**src/rtl/disp_src_arbiter.sv**
```systemverilog
`default_nettype none
// +----------------------------------------------------------------------------+
// | disp_src_arbiter: round-robin 2:1 source arbiter feeding a registered,      |
// | valid/ready display word with a post-transfer hold interval.                |
// | Revision: 1.0                                                               |
// +----------------------------------------------------------------------------+
module disp_src_arbiter #(
  parameter int W           = 64,
  parameter int HOLD_CYCLES = 4
) (
  input  logic         clk,
  input  logic         rst_n,
  input  logic         req_a,
  input  logic [W-1:0] dat_a,
  input  logic         req_b,
  input  logic [W-1:0] dat_b,
  output logic         gnt_a,
  output logic         gnt_b,
  output logic         sel,
  output logic [W-1:0] out_data,
  output logic         out_valid,
  input  logic         out_ready
);

  localparam int CNT_W = (HOLD_CYCLES > 0) ? $clog2(HOLD_CYCLES + 1) : 1;
  localparam logic [CNT_W-1:0] C_HOLD_LOAD = CNT_W'(HOLD_CYCLES);
  localparam logic [CNT_W-1:0] C_CNT_ONE   = CNT_W'(1);
  localparam logic [CNT_W-1:0] C_CNT_ZERO  = '0;

  typedef enum logic [1:0] {
    ST_IDLE = 2'd0,
    ST_SEND = 2'd1,
    ST_HOLD = 2'd2
  } state_t;

  state_t           r_state;
  state_t           w_state_nxt;
  logic [CNT_W-1:0] r_cnt;
  logic [CNT_W-1:0] w_cnt_nxt;
  logic             r_last_a;
  logic             w_last_a_nxt;
  logic             r_gnt_a;
  logic             w_gnt_a_nxt;
  logic             r_gnt_b;
  logic             w_gnt_b_nxt;
  logic             r_sel;
  logic             w_sel_nxt;
  logic [W-1:0]     r_data;
  logic [W-1:0]     w_data_nxt;
  logic             r_valid;
  logic             w_valid_nxt;
  logic             w_pick_a;
  logic             w_pick_b;

  // On a tie the source that did not win last time gets the output.
  assign w_pick_a = req_a & (~req_b | ~r_last_a);
  assign w_pick_b = req_b & (~req_a |  r_last_a);

  always_ff @(posedge clk or negedge rst_n) begin
    if (!rst_n) begin
      r_state  <= ST_IDLE;
      r_cnt    <= C_CNT_ZERO;
      r_last_a <= 1'b0;
      r_gnt_a  <= 1'b0;
      r_gnt_b  <= 1'b0;
      r_sel    <= 1'b0;
      r_data   <= '0;
      r_valid  <= 1'b0;
    end else begin
      r_state  <= w_state_nxt;
      r_cnt    <= w_cnt_nxt;
      r_last_a <= w_last_a_nxt;
      r_gnt_a  <= w_gnt_a_nxt;
      r_gnt_b  <= w_gnt_b_nxt;
      r_sel    <= w_sel_nxt;
      r_data   <= w_data_nxt;
      r_valid  <= w_valid_nxt;
    end
  end

  always_comb begin
    w_state_nxt  = r_state;
    w_cnt_nxt    = r_cnt;
    w_last_a_nxt = r_last_a;
    w_gnt_a_nxt  = 1'b0;
    w_gnt_b_nxt  = 1'b0;
    w_sel_nxt    = r_sel;
    w_data_nxt   = r_data;
    w_valid_nxt  = r_valid;

    case (r_state)
      ST_IDLE: begin
        if (w_pick_a) begin
          w_gnt_a_nxt  = 1'b1;
          w_sel_nxt    = 1'b1;
          w_data_nxt   = dat_a;
          w_valid_nxt  = 1'b1;
          w_last_a_nxt = 1'b1;
          w_state_nxt  = ST_SEND;
        end else if (w_pick_b) begin
          w_gnt_b_nxt  = 1'b1;
          w_sel_nxt    = 1'b0;
          w_data_nxt   = dat_b;
          w_valid_nxt  = 1'b1;
          w_last_a_nxt = 1'b0;
          w_state_nxt  = ST_SEND;
        end
      end

      ST_SEND: begin
        if (r_valid && out_ready) begin
          w_valid_nxt = 1'b0;
          if (HOLD_CYCLES > 0) begin
            w_cnt_nxt   = C_HOLD_LOAD;
            w_state_nxt = ST_HOLD;
          end else begin
            w_state_nxt = ST_IDLE;
          end
        end
      end

      ST_HOLD: begin
        // Requests are deliberately not sampled until the interval expires.
        if (r_cnt <= C_CNT_ONE) begin
          w_cnt_nxt   = C_CNT_ZERO;
          w_state_nxt = ST_IDLE;
        end else begin
          w_cnt_nxt = r_cnt - C_CNT_ONE;
        end
      end

      default: begin
        w_state_nxt = ST_IDLE;
        w_cnt_nxt   = C_CNT_ZERO;
        w_valid_nxt = 1'b0;
      end
    endcase
  end

  assign gnt_a     = r_gnt_a;
  assign gnt_b     = r_gnt_b;
  assign sel       = r_sel;
  assign out_data  = r_data;
  assign out_valid = r_valid;

endmodule
`default_nettype wire

```
**config.mk**
```make
export PLATFORM = ihp-sg13g2
export DESIGN_NAME = disp_src_arbiter
export DESIGN_NICKNAME = d
export VERILOG_FILES = /design/src/rtl/disp_src_arbiter.sv
export SDC_FILE = /design/constraint.sdc
export NUM_CORES = 1
export LEC_CHECK = 0
export ABC_AREA = 1
export BUFFER_PORTS_ARGS = -buffer_cell sg13g2_buf_2
export CORE_ASPECT_RATIO = 1.75
export CORE_MARGIN = 20
export CORE_UTILIZATION = 25
export CTS_CLUSTER_DIAMETER = 50
export DETAILED_ROUTE_END_ITERATION = 10
export HOLD_SLACK_MARGIN = 0.1
export PLACE_DENSITY = 0.43
export SLEW_MARGIN = 15
export SYNTH_ARGS = -nofsm -noshare
export SYNTH_HDL_FRONTEND = slang
export SYNTH_SLANG_ARGS = --single-unit
```
**constraint.sdc**
```tcl
create_clock -name clk -period 2.39 [get_ports clk]
set_clock_uncertainty 0.1 [all_clocks]
set_input_delay 0.1195 -clock clk [delete_from_list [all_inputs] [get_ports clk]]
set_output_delay 0.1195 -clock clk [all_outputs]
set_load 0.05 [all_outputs]
```
==> summary.md, run 1 <==
| Metric | Value |
|---|---|
| Status | finished, violations left |
| Failing checks | max-fanout violations |
| Final worst path period share | 78.4% |
| Hold Violations, Final | 0 |
| Vias per inst | 4.81 |
| Crit path cell chain | dlygate4sd3_1, buf_2, nand2_2, buf_1, buf_1, buf_1, buf_1, nand3_1, nand3_1, dlygate4sd3_1, nand2_1 |
| Routability cong. | 0.581 |
| Max incr delay on CP | 370 ps |
| Grt ovf | 0 |
| CP Buf/Inv Count | 7 |
| R2R Path Start | sel$_DFFE_PN0P_ |
| Final TNS setup | 0 ps |
| Port Buf Inserts | 200 |
| Max-fanout violation count | 1 |
| Top-Level Pins | 201 |
| TritonCTS clock tree | done |
| Tap cells | 0 |
| Critical path type | input port to register |
| Area Overhead vs Synth | 57.1% |
| CP top delay family | buffers and inverters |
| Avg WL per Cell | 23.2 um |
| CTS Sinks | 73 |
| Fin nets | 1106 |
| H-tree depth | 4 |
| Vias after detailed routing | 4702 |
| Setup-failing EPs final | 0 |
| Peak Freq | 534 MHz |
| Worst slew pin tran | 404 ps |
| Root Driver | buf_8 |
| Area contributors post-synth | dfrbpq_1 (45%), nand2_1 (18%), nand3_1 (15%), inv_1 (9.1%), buf_16 (4.0%) |
| Setup crit end kind | register |
| Max clock buf depth | 2 |
| Ant diodes | 0 |
| Synth Register Bits | 73 |
| Lkg Pwr | 1240 nW |
| DIE WIDTH | 174 um |
| First-pass GRT wire length | 34800 um |
| Syn avg cell area | 13.2 um2 |
| Hpwl dp | 18100 um |
| Dominant cell by count in the synthesized netlist | nand2_1 |
| FP Rows | 61 |
| Seq/Total Area, Yosys | 45.4% |
| Antenna-violating nets left | 0 |
| CP Data Arrival Time | 1950 ps |
| Initial DRC count | 190 |
| Vias in the first global route | 5129 |
| Worst VDD drop | 7.00 mV |
| Die area | 47900 um2 |
| Starting Density | 25.5% |
| CTS buffer count | 17 |
| Core Area | 30900 um2 |
| Maxcap violations | 0 |
| Max_slew headroom | 83.9% |
| CP max-delay cell | dlygate4sd3_1 |
| Slew Limit Fails | 0 |
| Drt drc | 0 |
| Cell area after layout | 12400 um2 |
| First-pass DRT Iterations | 4 |
| Worst skew pair latency | 290 ps |
| Pin count of the biggest net entering global routing | 17 |
| Synthesized cell area | 7880 um2 |
| Syn_nets | 729 |
| Most Frequent Cell on Critical Path | buf_1 |
| Cell area after placement | 9450 um2 |
| GRT Overall Usage | 6.45% |
| Total wire length | 22700 um |
| RSZ-0062 raised after global routing | false |
| Worst Hold Class | input port to register |
| CP startpoint | req_b |
| Top cells by count, synth | nand2_1 (197), inv_1 (131), nand3_1 (129) |
| Dominant cell type by area after synthesis | dfrbpq_1 |
| Clk pin slew, worst setup/hold paths | 30 ps |
| Worst hold start | req_a |
| Fraction of layout cells with a size suffix above 1 | 23.7% |
| Die height | 275 um |
| Ys Warns | 1 |
| Synth unique cells | 18 |
| Post-Syn Instances | 596 |
| Initial antenna violation count | 0 |
| Startpoint Class | input port |
| Critical path data required time | 2460 ps |
| Area fraction of the dominant cell type after synthesis | 45.4% |
| Top_reg_cell synth | dfrbpq_1 |
| Crit Path Max Fanout | 8 |
| Post-layout minimum cycle time | 1870 ps |
| PwrDens | 579 nW/um2 |
| Fillcell total | 2028 |
| # resized after CTS | 0 |
[path summary, 6_finish.rpt]
kind / endpoint / slack (ps) / cells past startpoint
setup / recovery: out_data[30]$_DFFE_PN0P_ / 520 / 11
hold / removal: gnt_b$_DFF_PN0_ / 180 / 4
setup reg to reg: out_data[30]$_DFFE_PN0P_ / 600 / 9
hold reg to reg: out_data[53]$_DFFE_PN0P_ / 190 / 2
max in group asynchronous: out_data[29]$_DFFE_PN0P_ / 1150 / 5
min in group asynchronous: out_data[0]$_DFFE_PN0P_ / 330 / 2
[layout by cell type, fill, tap and decap left out]
cell type        n
dlygate4sd3_1  131
nand3_1        129
inv_1          138
nand2_2         12
buf_16          16
nor2_1           5
and3_1           1
inv_2            1
a21o_1           1
dfrbpq_1        73
nand2b_1         4
nor3_1           1
buf_2          200
buf_1           64
nor2_2           2
o21ai_1          2
buf_8            1
nand2_1        197
[worst min-delay path, cell delays in order]
cell	delay [ps]
buf_2	80
buf_1	170
nand2b_1	90
and3_1	70
[logic make-up (layout without fill, tap and decap cells)]
group	after synthesis	in the layout	synth area share [%]
buffers and inverters	169	551	18.1
AO/OA/AOI/OAI	3	3	0.392
AND/OR/NAND/NOR	351	351	36.1
flip-flops	73	73	45.4
[layout make-up]
type                            count  area [um2]  area share (%)
Multi-Input combinational cell    354        2880            23.2
Clock buffer                       17         749            6.05
Timing Repair Buffer              395        4420            35.7
Sequential cell                    73        3580            28.9
Clock inverter                      7        38.1           0.308
Inverter                          132         720            5.82
[metrics by stage]
| stage | utilization [%] | power, mW | hold slack [ps] | worst slack [ps] | std cells |
|---|---|---|---|---|---|
| floorplan | - | 4.74 | 115 | 1390 | 596 |
| detailed placement | 30.6 | 5.32 | 186 | 861 | 823 |
| CTS | 40.1 | 7.25 | 176 | 556 | 978 |
| global route | 40.1 | 7.57 | 176 | 417 | 978 |
| global placement | 30.6 | 5.31 | 184 | 899 | 823 |
| finish | 40.1 | 7.17 | 179 | 517 | 978 |
[what timing repair did]
action,CTS,global route
setup buffers,0,0
hold buffers,131,0
endpoints found under the hold margin,72,0
[registers in the layout (all words and copies together) (netlist names)]
signal,cells
out_data,64
r_cnt,3
r_state,2
gnt_a,1
gnt_b,1
out_valid,1
sel,1
[layer usage]
layer / global-route usage [%] / routed length [um] / vias to the layer above
Metal5: 0 / 15 / -
Metal4: 0 / 155 / 4
Metal3: 9.70 / 9660 / 48
Metal2: 16.9 / 12900 / 2047
Metal1: - / - / 2603
[power by group]
| part | switching [mW] | internal (mW) |
|---|---|---|
| registers | 0.239 | 2.51 |
| clock network | 0.430 | 1.01 |
| logic | 1.80 | 1.19 |
Power figures use the tool's default switching activity.
==> inputs of run 2 (changes only) <==
==> constraint.sdc (replaced) <==
create_clock -name clk -period 1.9 [get_ports clk]
set_clock_uncertainty 0.1 [all_clocks]
set_input_delay 0.095 -clock clk [delete_from_list [all_inputs] [get_ports clk]]
set_output_delay 0.095 -clock clk [all_outputs]
set_load 0.05 [all_outputs]
==> run 2 against run 1 <==
- the run still ends with max-fanout violations unresolved
- sequential cell count did not move
- die area did not move
- clock power rose by 27%
- largest cell class unchanged
- highest routed layer is now Metal4
==> summary.md, run 2 (same netlist as run 1, synthesis figures left out) <==
| Metric | Value |
|---|---|
| Worst setup endpoint | out_data[10]$_DFFE_PN0P_ (was out_data[30]$_DFFE_PN0P_) |
| Core Area | 30900 um2 (unchanged) |
| Hold Violations, Final | 0 (unchanged) |
| Initial antenna violation count | 0 (unchanged) |
| Drt drc | 0 (unchanged) |
| Commonest non-fill, non-tap cell in the layout | buf_2 (unchanged) |
| PwrDens | 732 nW/um2 (was 579 nW/um2) |
| Register area | 3580 um2 (unchanged) |
| TritonCTS clock tree | done (unchanged) |
| Total wire length | 23200 um (was 22700 um) |
| Cell area after placement | 9490 um2 (was 9450 um2) |
| FP Rows | 61 (unchanged) |
| Reg-to-Reg End | out_data[49]$_DFFE_PN0P_ (was out_data[30]$_DFFE_PN0P_) |
| First-pass GRT wire length | 35800 um (was 34800 um) |
| Final worst path period share | 92.3% |
| Slew Limit Fails | 0 (unchanged) |
| Hpwl dp | 18300 um (was 18100 um) |
| Post-layout minimum cycle time | 1750 ps |
| Max-fanout violation count | 1 (unchanged) |
| Die height | 275 um (unchanged) |
| Most frequent cells in the layout | buf_2 (211), nand2_1 (197), inv_1 (138), dlygate4sd3_1 (132), nand3_1 (129) (was buf_2 (200), nand2_1 (197), inv_1 (138), dlygate4sd3_1 (131), nand3_1 (129)) |
| Vias in the first global route | 5161 (was 5129) |
| Max reg flops | 64 (unchanged) |
| Failing checks | max-fanout violations (unchanged) |
| Die area | 47900 um2 (unchanged) |
| Starting Density | 25.5% (unchanged) |
| Lkg Pwr | 1240 nW (about the same) |
| Vias per inst | 4.85 (was 4.81) |
| R2R Path Start | r_state[0]$_DFFE_PN0P_ (was sel$_DFFE_PN0P_) |
| CTS Sinks | 73 (unchanged) |
| R2R setup slack | 180 ps (was 600 ps) |
| Fillcell total | 2040 (was 2028) |
| R2R depth | 8 (was 9) |
| Max_slew headroom | 83.4% (was 83.9%) |
| H-tree depth | 4 (unchanged) |
| GRT Overall Usage | 6.64% (was 6.45%) |
| Port Buf Inserts | 200 (unchanged) |
| Area taken by multi-input logic gates | 2880 um2 (unchanged) |
| Startpoint Class | input port (unchanged) |
| Fraction of layout cells with a size suffix above 1 | 25.0% (was 23.7%) |
| Area Overhead vs Synth | 57.8% (was 57.1%) |
| Critical path type | input port to register (unchanged) |
| First-pass DRT Iterations | 4 (unchanged) |
| Worst slew pin tran | 417 ps (was 404 ps) |
| Tap cells | 0 (unchanged) |
| Max clock buf depth | 2 (unchanged) |
| Setup crit end kind | register (unchanged) |
| Peak Freq | 570 MHz |
| DIE WIDTH | 174 um (unchanged) |
| Critical path data required time | 1980 ps (was 2460 ps) |
| Setup-failing EPs final | 0 (unchanged) |
| Maxcap violations | 0 (unchanged) |
| Status | finished, violations left (unchanged) |
| Ant diodes | 0 (unchanged) |
| Worst skew pair latency | 300 ps (was 290 ps) |
| RSZ-0062 raised after global routing | false (unchanged) |
| Hold Slack | 170 ps (was 179 ps) |
| Initial DRC count | 223 (was 190) |
| Worst Hold Class | input port to register (unchanged) |
| Avg WL per Cell | 23.7 um (was 23.2 um) |
| Antenna-violating nets left | 0 (unchanged) |
| Routability cong. | 0.582 (was 0.581) |
| Fin nets | 1107 (was 1106) |
| Worst VDD drop | 16.1 mV (was 7.00 mV) |
| Cell area after layout | 12400 um2 (about the same) |
| CTS buffer count | 17 (unchanged) |
| CP startpoint | req_b (unchanged) |
| Top-Level Pins | 201 (unchanged) |
| Clk pin slew, worst setup/hold paths | 30 ps (about the same) |
| Final TNS setup | 0 ps (unchanged) |
| Pin count of the biggest net entering global routing | 17 (unchanged) |
| Root Driver | buf_8 (unchanged) |
| Grt ovf | 0 (unchanged) |
| CP Data Arrival Time | 1830 ps (was 1950 ps) |
| Crit Path Max Fanout | 8 (unchanged) |
| Vias after detailed routing | 4752 (was 4702) |
-- run 2: cell count changes in the layout (fill, tap and decap cells not counted) --
cell | previous run | this run
dlygate4sd3_1 | 131 | 132
buf_2 | 200 | 211
buf_4 | 0 | 2
buf_1 | 64 | 51
-- run 2: worst min path at each step --
| stage | start | end | depth (start not counted) |
|---|---|---|---|
| final | req_a | out_valid$_DFFE_PN0P_ | 3 |
| after global routing | out_data[41]$_DFFE_PN0P_ | out_data[41]$_DFFE_PN0P_ | 2 |
| after CTS | req_a | out_valid$_DFFE_PN0P_ | 3 |
| after detailed placement | out_data[23]$_DFFE_PN0P_ | out_data[23]$_DFFE_PN0P_ | 2 |
| after global placement | out_data[13]$_DFFE_PN0P_ | out_data[13]$_DFFE_PN0P_ | 2 |
| after floorplan | rst_n | gnt_a$_DFF_PN0_ | 0 |
-- run 2: cell type report --
cell class                      instances  area share, %
Sequential cell                        73           28.8
Timing Repair Buffer                  396           36.0
Inverter                              132           5.79
Clock buffer                           17           6.03
Clock inverter                          7          0.307
Multi-Input combinational cell        354           23.1
-- run 2: worst max-delay path: stages --
cell	delay [ps]
dlygate4sd3_1	360
buf_2	100
nand2_2	70
buf_1	190
buf_1	220
buf_1	200
nand3_1	100
nand3_1	60
dlygate4sd3_1	380
nand2_1	60
-- run 2: per-layer routing --
metal   global-route usage (%)  share of wire, %  vias to the layer above  wire length [um]
Metal4                       0               2.0                        0               472
Metal3                    9.87                42                       87              9790
Metal1                       -                 -                     2601                 -
Metal5                       0                 0                        -                 0
Metal2                    17.6                56                     2064             12900
-- run 2: timing repair --
action | in CTS | in global routing
endpoints found under the hold margin | 76 | 0
hold buffers | 132 | 0
resized for setup | 0 | 1
setup buffers | 0 | 0
endpoints found under the setup margin | 0 | 4
-- run 2: report_power, final --
part / internal (mW) / total (mW) / switching [mW]
combinational: 1.53 / 3.83 / 2.30
sequential: 3.15 / 3.44 / 0.287
clock: 1.27 / 1.83 / 0.555
-- run 2: through the flow --
stage | util [%] | total power, mW | std cells | setup slack [ps]
after floorplan | - | 5.96 | 596 | 903
after global placement | 30.7 | 6.72 | 823 | 551
after detailed placement | 30.7 | 6.73 | 823 | 511
after CTS | 40.2 | 9.18 | 979 | 114
after global routing | 40.3 | 9.59 | 979 | 13.6
final | 40.3 | 9.10 | 979 | 146
==> inputs of run 3 (changes only) <==
--- a/config.mk
+++ b/config.mk
@@ -5,7 +5,6 @@
 export SDC_FILE = /design/constraint.sdc
 export NUM_CORES = 1
 export LEC_CHECK = 0
-export ABC_AREA = 1
 export BUFFER_PORTS_ARGS = -buffer_cell sg13g2_buf_2
 export CORE_ASPECT_RATIO = 1.75
 export CORE_MARGIN = 20
@@ -14,6 +13,7 @@
 export DETAILED_ROUTE_END_ITERATION = 10
 export HOLD_SLACK_MARGIN = 0.1
 export PLACE_DENSITY = 0.43
+export RECOVER_POWER = 50
 export SLEW_MARGIN = 15
 export SYNTH_ARGS = -nofsm -noshare
 export SYNTH_HDL_FRONTEND = slang
==> run 3 against run 2 <==
- the run still ends with max-fanout violations unresolved
- critical endpoint is now out_data[51]$_DFFE_PN0P_
- critical path depth decreased by 1
- cell area increased by 0.34%
- sequential cell count did not move
- worst setup slack improved by 50 ps
- sequential share of layout area down 0.096 points
- clock power about the same
- combinational power rose by 9.9%
- global-route usage rose by 0.55 points
- sequential power is 2% lower
- non-clock buffer count up 42
- highest routed layer unchanged
- worst hold slack gained 53 ps
==> summary.md, run 3 <==
| Metric | Value |
|---|---|
| Status | finished, violations left (unchanged) |
| Failing checks | max-fanout violations (unchanged) |
| Synth unique cells | 23 (was 18) |
| Fin nets | 1022 (was 1107) |
| Root Driver | buf_8 (unchanged) |
| # resized after CTS | 0 (unchanged) |
| Peak Freq | 587 MHz (was 570 MHz) |
| Total power | 9.40 mW (was 9.10 mW) |
| Combinational Power Share | 44.8% (was 42.1%) |
| Placed cell count | 733 (was 823) |
| Worst slew pin tran | 258 ps (was 417 ps) |
| FP Rows | 61 (unchanged) |
| Crit Path Max Fanout | 8 (unchanged) |
| DIE WIDTH | 174 um (about the same) |
| Switching part of the total | 34.3% (was 34.6%) |
| Grt ovf | 0 (unchanged) |
| Syn avg cell area | 16.0 um2 (was 13.2 um2) |
| Worst VDD drop | 9.88 mV (was 16.1 mV) |
| RSZ-0062 raised after global routing | false (unchanged) |
| Ant diodes | 0 (unchanged) |
| Critical path data required time | 1970 ps (was 1980 ps) |
| Initial antenna violation count | 0 (unchanged) |
| Max clock buf depth | 2 (unchanged) |
| Post-Syn Instances | 494 (was 596) |
| Die area | 48000 um2 (was 47900 um2) |
| Initial DRC count | 246 (was 223) |
| Syn_nets | 627 (was 729) |
| Vias per inst | 5.57 (was 4.85) |
| H-tree depth | 4 (unchanged) |
| CTS buffer count | 17 (unchanged) |
| Area contributors post-synth | dfrbpq_1 (45%), a221oi_1 (12%), a22oi_1 (8.8%), o21ai_1 (8.4%), and2_1 (7.5%) (was dfrbpq_1 (45%), nand2_1 (18%), nand3_1 (15%), inv_1 (9.1%), buf_16 (4.0%)) |
| Tap cells | 0 (unchanged) |
| Core Area | 30900 um2 (unchanged) |
| Power share of the clock group | 19.3% (was 20.1%) |
| Hpwl dp | 20300 um (was 18300 um) |
| Avg WL per Cell | 28.5 um (was 23.7 um) |
| Top_reg_cell synth | dfrbpq_1 (unchanged) |
| Max-fanout violation count | 1 (unchanged) |
| Worst Hold Class | register to register (was input port to register) |
| Top-Level Pins | 201 (unchanged) |
| Lkg Pwr | 1230 nW (was 1240 nW) |
| Setup crit end kind | register (unchanged) |
| Die height | 275 um (about the same) |
| Max reg flops | 64 (unchanged) |
| Drt drc | 0 (unchanged) |
| Maxcap violations | 0 (unchanged) |
| Total wire length | 25500 um (was 23200 um) |
| PwrDens | 754 nW/um2 (was 732 nW/um2) |
| Sw power | 3.22 mW (was 3.15 mW) |
| Ys Warns | 1 (unchanged) |
| Hold Violations, Final | 0 (unchanged) |
| Commonest non-fill, non-tap cell in the layout | buf_1 (was buf_2) |
| Post-layout minimum cycle time | 1700 ps (was 1750 ps) |
| Top cells by count, synth | dfrbpq_1 (73), o21ai_1 (73), inv_1 (68) (was nand2_1 (197), inv_1 (131), nand3_1 (129)) |
| Routability cong. | 0.553 (was 0.582) |
| Startpoint Class | input port (unchanged) |
| CP Data Arrival Time | 1780 ps (was 1830 ps) |
| Seq/Total Area, Yosys | 45.3% (was 45.4%) |
| Int Power | 6.18 mW (was 5.95 mW) |
| Max_slew headroom | 89.7% (was 83.4%) |
| Seq pwr share | 35.9% (was 37.8%) |
| TritonCTS clock tree | done (unchanged) |
| Slew Limit Fails | 0 (unchanged) |
| Final worst path period share | 89.7% (was 92.3%) |
| Area Overhead vs Synth | 57.8% (about the same) |
| Starting Density | 25.6% (was 25.5%) |
| Final TNS setup | 0 ps (unchanged) |
| Fraction of layout cells with a size suffix above 1 | 17.8% (was 25.0%) |
| Vias after detailed routing | 4982 (was 4752) |
| GRT Overall Usage | 7.19% (was 6.64%) |
| Dominant cell type by area after synthesis | dfrbpq_1 (unchanged) |
| Most frequent cells in the layout | buf_1 (166), buf_2 (139), dlygate4sd3_1 (132), inv_1 (75) (was buf_2 (211), nand2_1 (197), inv_1 (138), dlygate4sd3_1 (132), nand3_1 (129)) |
| Port Buf Inserts | 200 (unchanged) |
| Vias in the first global route | 5386 (was 5161) |
| Synthesized cell area | 7900 um2 (was 7880 um2) |
| Antenna-violating nets left | 0 (unchanged) |
| Fillcell total | 2048 (was 2040) |
| Area fraction of the dominant cell type after synthesis | 45.3% (was 45.4%) |
| Worst skew pair latency | 290 ps (was 300 ps) |
| CTS Sinks | 73 (unchanged) |
| Pin count of the biggest net entering global routing | 17 (unchanged) |
| Hold Slack | 223 ps (was 170 ps) |
| Non-Filler Instances | 894 (was 979) |
| Critical path type | input port to register (unchanged) |
| Synth Register Bits | 73 (unchanged) |
| Clk pin slew, worst setup/hold paths | 30 ps (about the same) |
| First-pass DRT Iterations | 5 (was 4) |
| First-pass GRT wire length | 38800 um (was 35800 um) |
| Setup-failing EPs final | 0 (unchanged) |
## run 3: through the flow
stage | setup slack [ps] | instance area [um2] | utilization, %
after floorplan | 795 | 7900 | -
after global routing | 98.8 | 12500 | 40.4
after detailed placement | 549 | 9620 | 31.2
final | 196 | 12500 | 40.4
after global placement | 615 | 9620 | 31.2
after CTS | 93.9 | 12600 | 40.7
## run 3: final timing paths
path	from	cells past startpoint	end	slack, ps
worst max-delay path	req_a	9	out_data[51]$_DFFE_PN0P_	200
worst min-delay path	r_cnt[0]$_DFFE_PN0P_	2	r_cnt[0]$_DFFE_PN0P_	220
worst max register to register	r_state[1]$_DFFE_PN0P_	7	out_data[51]$_DFFE_PN0P_	210
worst min register to register	r_cnt[0]$_DFFE_PN0P_	2	r_cnt[0]$_DFFE_PN0P_	220
max in group asynchronous	rst_n	5	out_data[57]$_DFFE_PN0P_	690
min in group asynchronous	rst_n	2	r_cnt[2]$_DFFE_PN0P_	350
## run 3: layout make-up
cell class | instances | area [um2] | area share (%)
clock buffer | 17 | 749 | 6.01
clock inverter | 7 | 38.1 | 0.305
timing repair buffer | 438 | 4640 | 37.2
multi-input combinational | 290 | 3090 | 24.8
inverter | 69 | 381 | 3.05
sequential | 73 | 3580 | 28.7
## run 3: repair_timing
| item | in CTS | in global routing |
|---|---|---|
| setup buffers | 0 | 5 |
| endpoints found under the setup margin | 0 | 16 |
| hold buffers | 132 | 0 |
| hold endpoints to repair | 85 | 0 |
## run 3: kinds of logic (layout without fill, tap and decap cells)
group	after synthesis	count (layout)	synth area share, %
AO/OA/AOI/OAI	203	203	29.2
buffers and inverters	131	531	15.6
flip-flops	73	73	45.3
multiplexers	1	1	0.230
AND/OR/NAND/NOR	86	86	9.72
## run 3: worst max-delay path, cell delays in order
cell,delay (ps)
dlygate4sd3_1,370
buf_2,110
buf_1,160
buf_1,150
buf_1,150
and2_1,100
a221oi_1,150
a22oi_1,90
dlygate4sd3_1,410
## run 3: routing by layer
metal | GRT usage [%] | vias to the layer above | wire [um]
Metal2 | 19.1 | 2244 | 14100
Metal4 | 0 | 0 | 515
Metal1 | - | 2640 | -
Metal5 | 0 | - | 0
Metal3 | 10.7 | 98 | 10800
## run 3: power groups by stage
| stage | Sequential (mW) | Combinational (mW) | Clock, mW |
|---|---|---|---|
| floorplan | 4.44 | 1.39 | 0 |
| CTS | 3.40 | 4.33 | 1.85 |
| global placement | 3.41 | 3.27 | 0 |
| finish | 3.38 | 4.21 | 1.82 |
| detailed placement | 3.41 | 3.29 | 0 |
| global route | 3.45 | 4.54 | 1.92 |
